[src/rtl/fifo_wptr_full_if.sv]
// Bundles the write-side FIFO pointer/flag signals between the write-domain
// logic and the pointer generator.
interface fifo_wptr_full_if #(
  parameter int ADDR_WIDTH = 4
);
  logic                  w_inc;
  logic [ADDR_WIDTH:0]   wq2_r_ptr;
  logic                  w_ovf_clr;
  logic [ADDR_WIDTH-1:0] w_addr;
  logic [ADDR_WIDTH:0]   w_ptr;
  logic                  w_full;
  logic                  w_almost_full;
  logic [ADDR_WIDTH:0]   w_level;
  logic                  w_overflow;

  // Environment side: issues writes and supplies the synchronised read pointer.
  modport master (
    output w_inc, wq2_r_ptr, w_ovf_clr,
    input  w_addr, w_ptr, w_full, w_almost_full, w_level, w_overflow
  );

  // Pointer generator side.
  modport slave (
    input  w_inc, wq2_r_ptr, w_ovf_clr,
    output w_addr, w_ptr, w_full, w_almost_full, w_level, w_overflow
  );
endinterface

[src/rtl/fifo_wptr_full.sv]
// Write-domain pointer, full, fill-level, almost-full and sticky-overflow
// generator for an asynchronous FIFO.
module fifo_wptr_full #(
  parameter int ADDR_WIDTH   = 4,
  parameter int AFULL_THRESH = 12
) (
  input logic              w_clk,
  input logic              w_rst,
  fifo_wptr_full_if.slave  bus
);
  localparam int PW = ADDR_WIDTH + 1;

  logic [PW-1:0] r_bin;
  logic [PW-1:0] r_ptr;
  logic [PW-1:0] r_level;
  logic          r_full;
  logic          r_almost_full;
  logic          r_overflow;

  logic          w_wr;
  logic [PW-1:0] w_bin_next;
  logic [PW-1:0] w_gray_next;
  logic [PW-1:0] w_rd_bin;
  logic [PW-1:0] w_full_cmp;
  logic [PW-1:0] w_level_next;

  assign w_wr        = bus.w_inc & ~r_full;
  assign w_bin_next  = r_bin + PW'(w_wr);
  assign w_gray_next = (w_bin_next >> 1) ^ w_bin_next;

  // Each binary bit is the XOR of all Gray bits at or above it; written as a
  // reduction per bit so no bit depends on another bit of the same vector.
  // NOTE: every bit is assigned on every pass, so no latch can be inferred.
  always_comb begin
    w_rd_bin = '0;
    for (int i = 0; i < PW; i++) begin
      w_rd_bin[i] = ^(bus.wq2_r_ptr >> i);
    end
  end

  // Full when the write pointer has lapped the read pointer exactly once:
  // top two Gray bits inverted, the rest identical.
  assign w_full_cmp   = {~bus.wq2_r_ptr[ADDR_WIDTH:ADDR_WIDTH-1],
                         bus.wq2_r_ptr[ADDR_WIDTH-2:0]};
  assign w_level_next = w_bin_next - w_rd_bin;

  // NOTE: state registers use non-blocking assignments so every flop samples
  // the pre-edge values of its inputs, independent of statement order.
  always_ff @(posedge w_clk or posedge w_rst) begin
    if (w_rst) begin
      r_bin         <= '0;
      r_ptr         <= '0;
      r_full        <= 1'b0;
      r_almost_full <= 1'b0;
      r_level       <= '0;
      r_overflow    <= 1'b0;
    end else begin
      r_bin         <= w_bin_next;
      r_ptr         <= w_gray_next;
      r_full        <= (w_gray_next == w_full_cmp);
      r_level       <= w_level_next;
      r_almost_full <= (w_level_next >= PW'(AFULL_THRESH));
      // Set takes priority over clear when both happen in one cycle.
      if (bus.w_inc && r_full) begin
        r_overflow <= 1'b1;
      end else if (bus.w_ovf_clr) begin
        r_overflow <= 1'b0;
      end
    end
  end

  assign bus.w_addr        = r_bin[ADDR_WIDTH-1:0];
  assign bus.w_ptr         = r_ptr;
  assign bus.w_full        = r_full;
  assign bus.w_almost_full = r_almost_full;
  assign bus.w_level       = r_level;
  assign bus.w_overflow    = r_overflow;
endmodule

[src/flat_wrapper.sv]
// flat-port wrapper written by rule: the top's interface ports become plain ports
module fifo_wptr_full_flat 
#(
  parameter int ADDR_WIDTH   = 4,
  parameter int AFULL_THRESH = 12
)
  (w_clk, w_rst, bus_w_inc, bus_wq2_r_ptr, bus_w_ovf_clr, bus_w_addr, bus_w_ptr, bus_w_full, bus_w_almost_full, bus_w_level, bus_w_overflow);
  fifo_wptr_full_if #(.ADDR_WIDTH(ADDR_WIDTH)) bus_i ();
  input logic w_clk;
  input logic w_rst;
  input wire logic [$bits(bus_i.w_inc)-1:0] bus_w_inc;
  input wire logic [$bits(bus_i.wq2_r_ptr)-1:0] bus_wq2_r_ptr;
  input wire logic [$bits(bus_i.w_ovf_clr)-1:0] bus_w_ovf_clr;
  output wire logic [$bits(bus_i.w_addr)-1:0] bus_w_addr;
  output wire logic [$bits(bus_i.w_ptr)-1:0] bus_w_ptr;
  output wire logic [$bits(bus_i.w_full)-1:0] bus_w_full;
  output wire logic [$bits(bus_i.w_almost_full)-1:0] bus_w_almost_full;
  output wire logic [$bits(bus_i.w_level)-1:0] bus_w_level;
  output wire logic [$bits(bus_i.w_overflow)-1:0] bus_w_overflow;
  assign bus_i.w_inc = bus_w_inc;
  assign bus_i.wq2_r_ptr = bus_wq2_r_ptr;
  assign bus_i.w_ovf_clr = bus_w_ovf_clr;
  assign bus_w_addr = bus_i.w_addr;
  assign bus_w_ptr = bus_i.w_ptr;
  assign bus_w_full = bus_i.w_full;
  assign bus_w_almost_full = bus_i.w_almost_full;
  assign bus_w_level = bus_i.w_level;
  assign bus_w_overflow = bus_i.w_overflow;
  fifo_wptr_full #(.ADDR_WIDTH(ADDR_WIDTH), .AFULL_THRESH(AFULL_THRESH)) u_core (.w_clk(w_clk), .w_rst(w_rst), .bus(bus_i));
endmodule
[config.mk]
export PLATFORM = asap7
export DESIGN_NAME = fifo_wptr_full_flat
export DESIGN_NICKNAME = d
export VERILOG_FILES = /design/src/rtl/fifo_wptr_full_if.sv /design/src/rtl/fifo_wptr_full.sv /design/src/flat_wrapper.sv
export SDC_FILE = /design/constraint.sdc
export NUM_CORES = 1
export LEC_CHECK = 0
export BUFFER_PORTS_ARGS = -buffer_cell BUFx3_ASAP7_75t_R
export CAP_MARGIN = 40
export CELL_PAD_IN_SITES_DETAIL_PLACEMENT = 0
export CELL_PAD_IN_SITES_GLOBAL_PLACEMENT = 2
export CORE_ASPECT_RATIO = 1.5
export CORE_UTILIZATION = 36
export CORNER = BC
export CTS_CLUSTER_DIAMETER = 25
export DETAILED_ROUTE_END_ITERATION = 7
export GPL_ROUTABILITY_DRIVEN = 0
export PLACE_DENSITY_LB_ADDON = 0.05
export SYNTH_ARGS = -nofsm -noshare
export SYNTH_HDL_FRONTEND = slang
export SYNTH_SLANG_ARGS = --single-unit
[constraint.sdc]
# times in ps, capacitances in fF
create_clock -name w_clk -period 380 [get_ports w_clk]
set_input_delay 19 -clock w_clk [delete_from_list [all_inputs] [get_ports w_clk]]
set_output_delay 19 -clock w_clk [all_outputs]
set_load 1 [all_outputs]
# --- After elaboration in Yosys (flattened, before gate mapping) ---
# Index checks and enable logic that the tools add are counted.
word_totals:
  reg_bits: 18
  inputBits: 9
  out_inout_bits: 17
  wordCells: 23
classes:
  add_sub_neg: 2
  order_cmp: 1
  n_eq_ne: 1
  mux: 2
  bitwise_logic: 4
  n_reduce_logical: 7
ops:
  columns: ["op", "count"]
  rows:
  - ["parity 5 bit", 5]
  - ["adder 5 x 1 -> 5 bit", 1]
  - ["== test 5 bit", 1]
  - ["greater-or-equal comparator 5 x 4 -> 1 bit (second input constant)", 1]
  - ["subtractor 5 bit", 1]
  - ["XOR 4 x 5 -> 5 bit", 1]
  - ["2-to-1 mux 1 bit", 2]
  - ["NOT 2 bit", 1]
  - ["nonzero test 2 bit", 1]
  - ["AND 1 bit", 1]
  - ["logical AND 1 bit", 1]
  - ["NOT 1 bit", 1]

# --- Logic depth before layout (Yosys ltp) ---
# Gate-level depths: netlist of the first run.
logic_depth:
  depth_word: 5
  mapped_depth: 12
  ltp_nobuf: 12

# --- Worst setup path before layout of the first run ---
# No wires, ideal clock.
synth_timing:
  path_kind: "input to register"
  start: "input port bus_wq2_r_ptr[4]"
  end: "register u_core.r_almost_full, in the netlist u_core.bus.w_almost_full"
  setup_ps: 14.5
  arrival_time_ps: 270.4
  t_required_ps: 365.5
  slack_ps: 95.1
  path_stages: 12
  n_path_buf: 0
  path_cell_list: "XOR2x2 XOR2x2 XNOR2x1 XNOR2x2 INVx1 OR2x2 FAx1 FAx1 XOR2x2 XNOR2x1 AND2x2 OR3x2"
synth_via:
  elab_chain_len: 3
  elab_cells_between_ends: 7
  cone_classes: "add/sub: 1; order compare: 1; reduce/logical: 5"
synth_lines:
  columns: ["item", "line", "source"]
  rows:
  - ["from (decl)", "flat_wrapper.sv:12", "input wire logic [$bits(bus_i.wq2_r_ptr)-1:0] bus_wq2_r_ptr;"]
  - ["parity 5 bit", "fifo_wptr_full.sv:37", "w_rd_bin[i] = ^(bus.wq2_r_ptr >> i);"]
  - ["subtractor 5 bit (*)", "fifo_wptr_full.sv:45", "assign w_level_next = w_bin_next - w_rd_bin;"]
  - ["net u_core.w_level_next[3]", "fifo_wptr_full.sv:25", "logic [PW-1:0] w_level_next;"]
  - ["greater-or-equal comparator 5 x 4 -> 1 bit (*)", "fifo_wptr_full.sv:62", "r_almost_full <= (w_level_next >= PW'(AFULL_THRESH));"]
  - ["to (signal assigned)", "fifo_wptr_full.sv:62", null]
  - ["to (decl)", "fifo_wptr_full.sv:17", "logic r_almost_full;"]
# The timed path passes the listed nets; every way through them passes the cells marked *.
# A chain may end at the register's enable or synchronous reset.

# --- Final worst setup path of the first run ---
layout_timing:
  start: "register u_core.r_full, in the netlist u_core.bus.w_full"
  end: "register u_core.r_almost_full, in the netlist u_core.bus.w_almost_full"
layout_via:
  elab_chain_len: 5
layout_lines:
  columns: ["item", "line", "source"]
  rows:
  - ["from (decl)", "fifo_wptr_full.sv:16", "logic r_full;"]
  - ["from (signal assigned)", "fifo_wptr_full.sv:60", "r_full <= (w_gray_next == w_full_cmp);"]
  - ["NOT 1 bit", "fifo_wptr_full.sv:27", "assign w_wr = bus.w_inc & ~r_full;"]
  - ["AND 1 bit", "fifo_wptr_full.sv:27", null]
  - ["adder 5 x 1 -> 5 bit", "fifo_wptr_full.sv:28", "assign w_bin_next = r_bin + PW'(w_wr);"]
  - ["net u_core.w_bin_next[0]", "fifo_wptr_full.sv:21", "logic [PW-1:0] w_bin_next;"]
  - ["subtractor 5 bit", "fifo_wptr_full.sv:45", null]
  - ["net u_core.w_level_next[3]", "fifo_wptr_full.sv:25", null]
  - ["greater-or-equal comparator 5 x 4 -> 1 bit", "fifo_wptr_full.sv:62", null]
# The timed path passes the listed nets, and every way through them passes these cells.

==> reports/results.txt, run 1 <==
Status = finished clean
Initial Utilization = 37.99%
Max Cap Viol = 0
Most common cell after layout, fill and taps aside = BUFx3
H-Tree Depth = 1
Main flop type after synthesis = DFFASRHQNx1
Setup_tns = 0 ps
M2 WL = 74 um
Crit path time final = 282.7 ps
Final instance area = 18.88 sq um
First-pass GRT wire length = 367 um
Worst-Skew Late Latency = 32 ps
Worst reg2reg setup slack = 97 ps
Sink Count = 17
TritonCTS clock tree = built
Yosys cell types = 27
I/O pin count = 26
Signal arrival time at the worst endpoint = 303 ps
Detailed Route WL = 221 um
Die X = 7.075 um
Layout net count = 146
Setup Buffers After CTS = 0
IO buf count = 25
Tcrit/Tclk final = 74.40%
GR Overflow Total = 0
Ant. Diodes = 0
Relative slew margins = 68.00%
Post-Syn Area per Cell = 0.1617 sq um
Share of layout cells above drive strength 1 = 46.27%
Yosys reg bits = 17
Crit path max fanout = 5
Largest net degree at the start of global routing = 18
Final Max Tran Viols = 0
Nature of the critical path endpoint = register
Wire length per cell = 1.176 um
DR vias/cell = 4.330
CTS buffer count = 3
Total GRT Usage = 4.394%
Post-cts resize count = 0
Min-delay worst type = in2async
Max VDD drop = 6.852 mV
Area delta synth->final = 35.75%
Power Dens Cells = 26140 nW/um^2
Num rows = 27
Worst Skew = 2.394 ps
Dpl cell area = 18.37 sq um
M3 routed WL = 118 um
Setup violators final = 0
Clock buffer depth = 2
Synth async-reset ratio = 100.0%
CP Class = reg2reg
Seq/Total Area, Yosys = 46.33%
Die Y = 9.613 um
FILL cells = 214
Clock-pin transition on the worst setup and hold timing paths = 21 ps
Startpoint types = register
Fmax achieved = 3537 MHz
Detailed Place HPWL = 191.3 um
Routed Antenna Nets = 0
Multi-input logic area = 6.182 sq um
Post-Syn Area = 13.91 sq um
Commonest non-fill, non-tap cells in the layout = BUFx3 (25), INVx1 (20), DFFASRHQNx1 (17), TIEHIx1 (17), XNOR2x2 (10)
Unrepaired setup endpoints after global routing = no
Vias = 814
Leakage power = 9.630 nW
Cells after Synth = 86
Core ar. = 36.61 sq um
CTS Hold Bufs = 3
Initial drt markers = 4
Pre-antenna DRT Iters = 2
Worst slew pin tran = 102.4 ps
Total power = 493.6 uW
WP data required = 400 ps
Post-route DRC violation count = 0
Seq. cell area = 6.444 sq um
Root Driver = BUFx2
M4 WL post-DR = 18 um
Yosys warns = 1
Vias in the first global route = 819
Final number of hold-violating endpoints = 0
Die area = 68.01 sq um
==> critical path: stages (launching register included) <==
cell	delay [ps]
DFFASRHQNx1	59
INVx1	14
OR3x1	27
AND2x2	22
OR2x2	19
FAx1	30
FAx1	24
XOR2x2	30
XNOR2x1	16
AND2x2	16
OR3x2	12
==> cells in the mapped netlist (all sizes together) (2+ instances only) <==
library cell	number	area, sq um
OR3	2	0.1895
INV	25	1.239
OA21	2	0.2041
XNOR2	14	2.304
FA	2	0.4082
OR2	2	0.1750
AND2	3	0.2624
NOR2	3	0.2624
XOR2	5	0.8165
AND5	2	0.4082
DFFASRHQN	17	6.444
==> layer usage <==
metal / up-vias / share of wire, % / GRT usage [%]
M1: 321 / - / -
M2: 445 / 33 / 7.705
M3: 38 / 53 / 9.488
M4: 10 / 8.1 / 2.033
M5: 0 / 4.5 / 2.132
M6: 0 / 0 / 0
M7: - / 0 / 0
==> flip-flops by register name (all words and copies together) (netlist names) <==
name,cells
u_core.bus.w_full,1
u_core.bus.w_ptr,4
u_core.r_bin,5
u_core.bus.w_level,5
u_core.bus.w_overflow,1
u_core.bus.w_almost_full,1
==> stage by stage <==
step,std cells,hold slack (ps),utilization [%],setup slack (ps)
after floorplan,102,14.10,-,95.06
after global placement,181,25.28,50.18,67.62
after detailed placement,181,25.37,50.18,67.43
after CTS,188,8.295,51.57,96.51
after global routing,188,8.439,51.57,87.09
final,188,6.324,51.57,97.27
==> layout make-up <==
class / count / share of cell area (%)
sequential: 17 / 34.13
multi-input combinational: 43 / 32.74
timing repair buffer: 28 / 12.74
tap: 54 / 8.340
inverter: 25 / 6.564
tie: 17 / 3.938
clock buffer: 4 / 1.544
==> cell families (layout without fill, tap and decap cells) <==
kind of cell	after synthesis	count (layout)	share of synthesized area, %
buf+inv	25	57	8.910
xor+xnor	19	19	22.43
flops	17	17	46.33
simple gates	15	15	11.95
compound gates	6	6	6.184
fa+ha+maj	3	3	3.878
other cells	1	17	0.3145
==> report_power, final <==
group          switching [mW]  internal [mW]  total [mW]  leakage [nW]
clock network          0.0207         0.0141      0.0348         0.174
registers              0.0225          0.123       0.145          1.99
logic                   0.133          0.181       0.314          7.47
==> worst paths after layout <==
path	to	cells past startpoint	from
max reg2reg	u_core.bus.w_almost_full$_DFF_PP0_	10	u_core.bus.w_full$_DFF_PP0_
min in group w_clk	u_core.bus.w_level[0]$_DFF_PP0_	3	bus_wq2_r_ptr[0]
min	u_core.bus.w_ptr[1]$_DFF_PP0_	2	w_rst
max in group asynchronous	u_core.r_bin[4]$_DFF_PP0_	2	w_rst
max	u_core.bus.w_almost_full$_DFF_PP0_	10	u_core.bus.w_full$_DFF_PP0_
min reg2reg	u_core.bus.w_overflow$_DFFE_PP0P_	2	u_core.bus.w_overflow$_DFFE_PP0P_
(Power assumes the default switching activity.)
==> run 2, diff against run 1 <==
CORE_UTILIZATION = 32   (was 36)
clock period = 240 ps   (was 380 ps; I/O delays follow)
==> reports/results.txt, run 2 (same netlist as run 1, synthesis figures left out) <==
Status = complete, but fails checks
Failing checks = hold timing, setup timing
Reg2Reg Depth = 12 (+2)
Share of layout cells above drive strength 1 = 54.43% (+8.2 points)
Max VDD drop = 11.90 mV (+74%)
Tcrit/Tclk final = 107.0% (+33 points)
IO buf count = 25 (unchanged)
Startpoint types = register
Final Max Tran Viols = 0 (unchanged)
Power Dens Cells = 42260 nW/um^2 (+62%)
Total GRT Usage = 4.805% (+0.41 points)
Min-delay worst type = in2async
CP startpoint = u_core.r_bin[0]$_DFF_PP0_
Reg-to-Reg Start = u_core.r_bin[0]$_DFF_PP0_
Setup ws final = -16.84 ps (-114.1 ps)
Wire length per cell = 1.190 um (+1.2%)
Worst slew pin tran = 104.7 ps (+2.299 ps)
Core ar. = 41.86 sq um (+14%)
Die area = 74.38 sq um (+9.4%)
Most common cell after layout, fill and taps aside = BUFx3
Worst Skew = 2.586 ps (+0.1915 ps)
GR Overflow Total = 0 (unchanged)
Die Y = 10.08 um (+4.8%)
Nature of the critical path endpoint = register
Post-Layout Cell Count = 216 (+15%)
Leakage power = 11.44 nW (+19%)
First-pass GRT wire length = 427 um (+16%)
Sink Count = 17 (unchanged)
Pre-antenna DRT Iters = 2 (unchanged)
Crit path time final = 256.8 ps (-25.89 ps)
Vias in the first global route = 987 (+21%)
Vias = 929 (+14%)
Root Driver = BUFx2
WP data required = 260 ps (-140 ps)
Detailed Route WL = 257 um (+16%)
Largest net degree at the start of global routing = 18 (unchanged)
Final number of hold-violating endpoints = 6 (+6)
Dpl cells = 206 (+14%)
Relative slew margins = 67.28% (-0.72 points)
Place WS = -43.06 ps (-110.5 ps)
Die X = 7.383 um (+4.4%)
Max Cap Viol = 0 (unchanged)
M3 GRT Util = 10.93% (+1.4 points)
TritonCTS clock tree = built
Slowest Stage Delay on Critical Path = 49 ps (-10 ps)
I/O pin count = 26 (unchanged)
H-Tree Depth = 1 (unchanged)
CP max-delay cell = DFFASRHQNx1
Routed Antenna Nets = 0 (unchanged)
Hold Worst Slack = -1.356 ps (-7.680 ps)
Num rows = 29 (+7.4%)
Detailed Place HPWL = 223.8 um (+17%)
Initial Utilization = 33.23% (-4.8 points)
Ant. Diodes = 0 (unchanged)
Worst-Skew Late Latency = 32 ps (about the same)
Area delta synth->final = 52.21%
Commonest non-fill, non-tap cells in the layout = BUFx3 (49), INVx1 (20), DFFASRHQNx1 (17), TIEHIx1 (17), XNOR2x2 (10)
Crit path max fanout = 2 (-3)
DR vias/cell = 4.301 (-0.67%)
Clock buffer depth = 2 (unchanged)
Layout net count = 170 (+16%)
Initial drt markers = 11 (+7)
Worst path cell trace = BUFx6f -> INVx4 -> AO21x1 -> AND2x2 -> OR2x2 -> FAx1 -> BUFx3 -> FAx1 -> XOR2x2 -> XNOR2x1 -> AND2x2 -> OR3x2
Post-route DRC violation count = 0 (unchanged)
Clock-pin transition on the worst setup and hold timing paths = 22 ps (about the same)
CP Class = reg2reg
GR Util M4 = 2.164% (+0.13 points)
Setup violators final = 4 (+4)
Signal arrival time at the worst endpoint = 277 ps (-26 ps)
Fmax achieved = 3893 MHz (+10%)
CTS buffer count = 3 (unchanged)
Unrepaired setup endpoints after global routing = yes
GRT Max-Usage Layer = M3
M2 GRT Util = 7.952% (+0.25 points)
-- run 2: worst paths after layout --
path	endpoint	slack, ps
setup / recovery	u_core.bus.w_almost_full$_DFF_PP0_	-17
max in group asynchronous	u_core.r_bin[1]$_DFF_PP0_	222
min in group w_clk	u_core.bus.w_overflow$_DFFE_PP0P_	-0.2
hold / removal	u_core.bus.w_ptr[1]$_DFF_PP0_	-1
setup reg to reg	u_core.bus.w_almost_full$_DFF_PP0_	-17
hold reg to reg	u_core.bus.w_overflow$_DFFE_PP0P_	39
-- run 2: critical path: cells and delay by family, from the launching register on --
kind,cells,cell delay (ps)
fa+ha+maj,2,30
xor+xnor,2,46
simple gates,4,62
flops,1,49
buf+inv,3,39
compound gates,1,17
-- run 2: area by class of cell --
| type | count | area [sq um] |
|---|---|---|
| multi-input combinational | 43 | 6.182 |
| inverter | 25 | 1.239 |
| fill | 257 | 20.69 |
| timing repair buffer | 52 | 4.578 |
| tie | 17 | 0.7436 |
| clock buffer | 4 | 0.2916 |
| sequential | 17 | 6.444 |
| tap | 58 | 1.691 |
-- run 2: what timing repair did --
action                                  in CTS  in global routing
hold endpoints to repair                     1                  0
resized for setup                            0                  0
setup buffers                                4                  0
hold buffers                                 2                  0
pin swaps                                    3                  5
endpoints found under the setup margin       3                  4
-- run 2: power by group --
| part | internal, mW | switching [mW] | total [mW] |
|---|---|---|---|
| Sequential | 0.194 | 0.0253 | 0.219 |
| Clock | 0.0223 | 0.0328 | 0.0551 |
| Combinational | 0.376 | 0.244 | 0.620 |
-- run 2: routing by layer --
metal / wire length (um) / vias to the layer above / part of all wire (%)
M1: - / 369 / -
M2: 75 / 513 / 29
M3: 148 / 36 / 58
M4: 23 / 11 / 8.9
M5: 9 / 0 / 3.5
M6: 0 / 0 / 0
M7: 0 / - / 0
-- run 2: metrics by stage --
| step | utilization [%] | cell area (sq um) | hold slack [ps] | power [mW] | TNS, ps |
|---|---|---|---|---|---|
| after global placement | 48.55 | 20.32 | 18.26 | 0.8189 | -93.76 |
| after CTS | 50.57 | 21.17 | 0.3679 | 0.9056 | -33.51 |
| after floorplan | - | 14.61 | 7.103 | 0.6150 | -64.16 |
| after global routing | 50.57 | 21.17 | 0.2761 | 0.9315 | -56.07 |
| after detailed placement | 48.55 | 20.32 | 18.38 | 0.8222 | -103.6 |
| final | 50.57 | 21.17 | -1.356 | 0.8947 | -27.05 |
==> run 3, diff against run 2 <==
BUFFER_PORTS_ARGS = -buffer_cell BUFx2_ASAP7_75t_R   (was -buffer_cell BUFx3_ASAP7_75t_R)
==> reports/results.txt, run 3 (same netlist as run 1, synthesis figures left out) <==
Crit path max fanout = 3 (+1)
I/O pin count = 26 (unchanged)
H-Tree Depth = 1 (unchanged)
Clock-pin transition on the worst setup and hold timing paths = 22 ps (about the same)
Power Dens Cells = 40770 nW/um^2 (-3.5%)
Place WS = -48.25 ps (-5.197 ps)
Post-route DRC violation count = 0 (unchanged)
Final instance area = 20.48 sq um (-3.2%)
Detailed Route WL = 243 um (-5.4%)
Worst path cell trace = BUFx3 -> INVx4 -> AO21x1 -> AND2x2 -> OR2x2 -> FAx1 -> BUFx3 -> FAx1 -> XOR2x2 -> XNOR2x1 -> AND2x2 -> OR3x2
Clock buffer depth = 2 (unchanged)
First-pass GRT wire length = 393 um (-8.0%)
Worst slew pin tran = 103.6 ps (-1.087 ps)
Slowest Stage Delay on Critical Path = 49 ps (about the same)
Setup violators final = 3 (-1)
CP Class = reg2reg
Leakage power = 10.62 nW (-7.2%)
CP max-delay cell = DFFASRHQNx1
Reg-to-Reg Start = u_core.r_bin[0]$_DFF_PP0_
Total GRT Usage = 4.344% (-0.46 points)
Final number of hold-violating endpoints = 0 (-6)
Num rows = 29 (unchanged)
Commonest non-fill, non-tap cells in the layout = BUFx2 (31), BUFx3 (22), INVx1 (20)
Detailed Place HPWL = 211.9 um (-5.3%)
Worst-Skew Late Latency = 32 ps (about the same)
CP Buf/Inv Count = 3 (unchanged)
Worst Skew = 2.433 ps (-0.1527 ps)
WP data required = 260 ps (about the same)
Core ar. = 41.86 sq um (unchanged)
Nature of the critical path endpoint = register
Root Driver = BUFx2
Status = complete, but fails checks
GR Overflow Total = 0 (unchanged)
Crit path time final = 260.9 ps (+4.012 ps)
Setup ws final = -20.85 ps (-4.012 ps)
CTS buffer count = 3 (unchanged)
Final core occ = 48.94% (-1.6 points)
Share of layout cells above drive strength 1 = 53.55% (-0.88 points)
DR vias/cell = 4.249 (-1.2%)
CP startpoint = u_core.r_bin[0]$_DFF_PP0_
Fmax achieved = 3834 MHz (-1.5%)
Die Y = 10.08 um (unchanged)
Delay-heaviest family, CP = simple AND/OR/NAND/NOR gates
Unrepaired setup endpoints after global routing = yes
Min-delay worst type = in2async
Max VDD drop = 14.06 mV (+18%)
Post-cts resize count = 0 (unchanged)
TritonCTS clock tree = built
Failing checks = setup timing
Routed Antenna Nets = 0 (unchanged)
Signal arrival time at the worst endpoint = 281 ps (+4 ps)
Largest net degree at the start of global routing = 18 (unchanged)
Vias in the first global route = 920 (-6.8%)
Max Cap Viol = 0 (unchanged)
Relative slew margins = 67.62% (+0.34 points)
Ant. Diodes = 0 (unchanged)
IO buf count = 25 (unchanged)
Dpl cell area = 19.70 sq um (-3.1%)
Startpoint types = register
Wire length per cell = 1.141 um (-4.1%)
Pre-antenna DRT Iters = 2 (unchanged)
Final Max Tran Viols = 0 (unchanged)
Sink Count = 17 (unchanged)
Vias = 905 (-2.6%)
Die area = 74.38 sq um (unchanged)
Initial Utilization = 33.23% (unchanged)
Layout net count = 167 (-1.8%)
Hold Worst Slack = 0.1013 ps (+1.457 ps)
Most common cell after layout, fill and taps aside = BUFx2
Area delta synth->final = 47.28%
Die X = 7.383 um (unchanged)
Tcrit/Tclk final = 108.7% (+1.7 points)
Initial drt markers = 13 (+2)
## run 3: changes by cell type in the layout (fill, tap and decap cells not counted), sizes merged
cell,previous run,this run
BUF,56,53
## run 3: timing repair
action,4_1_cts,5_1_grt
hold endpoints to repair,1,0
setup endpoints to repair,3,3
setup buffers,1,4
hold buffers,2,0
pin swaps,2,0
## run 3: layer usage
metal | routed length, um | share of wire [%] | global-route usage, % | up-vias
M4 | 27 | 11 | 2.456 | 9
M2 | 79 | 33 | 7.717 | 498
M5 | 7 | 2.9 | 1.572 | 0
M7 | 0 | 0 | 0 | -
M3 | 128 | 53 | 9.334 | 35
M1 | - | - | - | 363
M6 | 0 | 0 | 0 | 0
## run 3: final timing paths
| kind | end | slack [ps] | cells past startpoint |
|---|---|---|---|
| max in group asynchronous | u_core.bus.w_overflow$_DFFE_PP0P_ | 222 | 2 |
| min | u_core.bus.w_ptr[1]$_DFF_PP0_ | 0.1 | 2 |
| min reg2reg | u_core.bus.w_overflow$_DFFE_PP0P_ | 39 | 1 |
| max | u_core.bus.w_almost_full$_DFF_PP0_ | -21 | 12 |
| max reg2reg | u_core.bus.w_almost_full$_DFF_PP0_ | -21 | 12 |
| min in group w_clk | u_core.bus.w_overflow$_DFFE_PP0P_ | 1 | 4 |
## run 3: layout make-up
class | count | area (sq um)
fill | 251 | 21.37
sequential | 17 | 6.444
multi-input combinational | 43 | 6.182
timing repair buffer | 49 | 3.893
tap | 58 | 1.691
inverter | 25 | 1.239
tie | 17 | 0.7436
clock buffer | 4 | 0.2916
## run 3: stage by stage
stage	TNS (ps)	cells	total power [mW]
2_1_floorplan	-64.16	102	0.6150
3_3_place_gp	-104.4	203	0.7668
3_5_place_dp	-109.9	203	0.7699
4_1_cts	-34.49	210	0.8314
5_1_grt	-59.43	213	0.8702
6_report	-29.86	213	0.8351
## run 3: power by group
part / switching, mW / internal (mW)
Sequential: 0.0251 / 0.194
Combinational: 0.232 / 0.328
Clock: 0.0331 / 0.0223
Total: 0.291 / 0.544
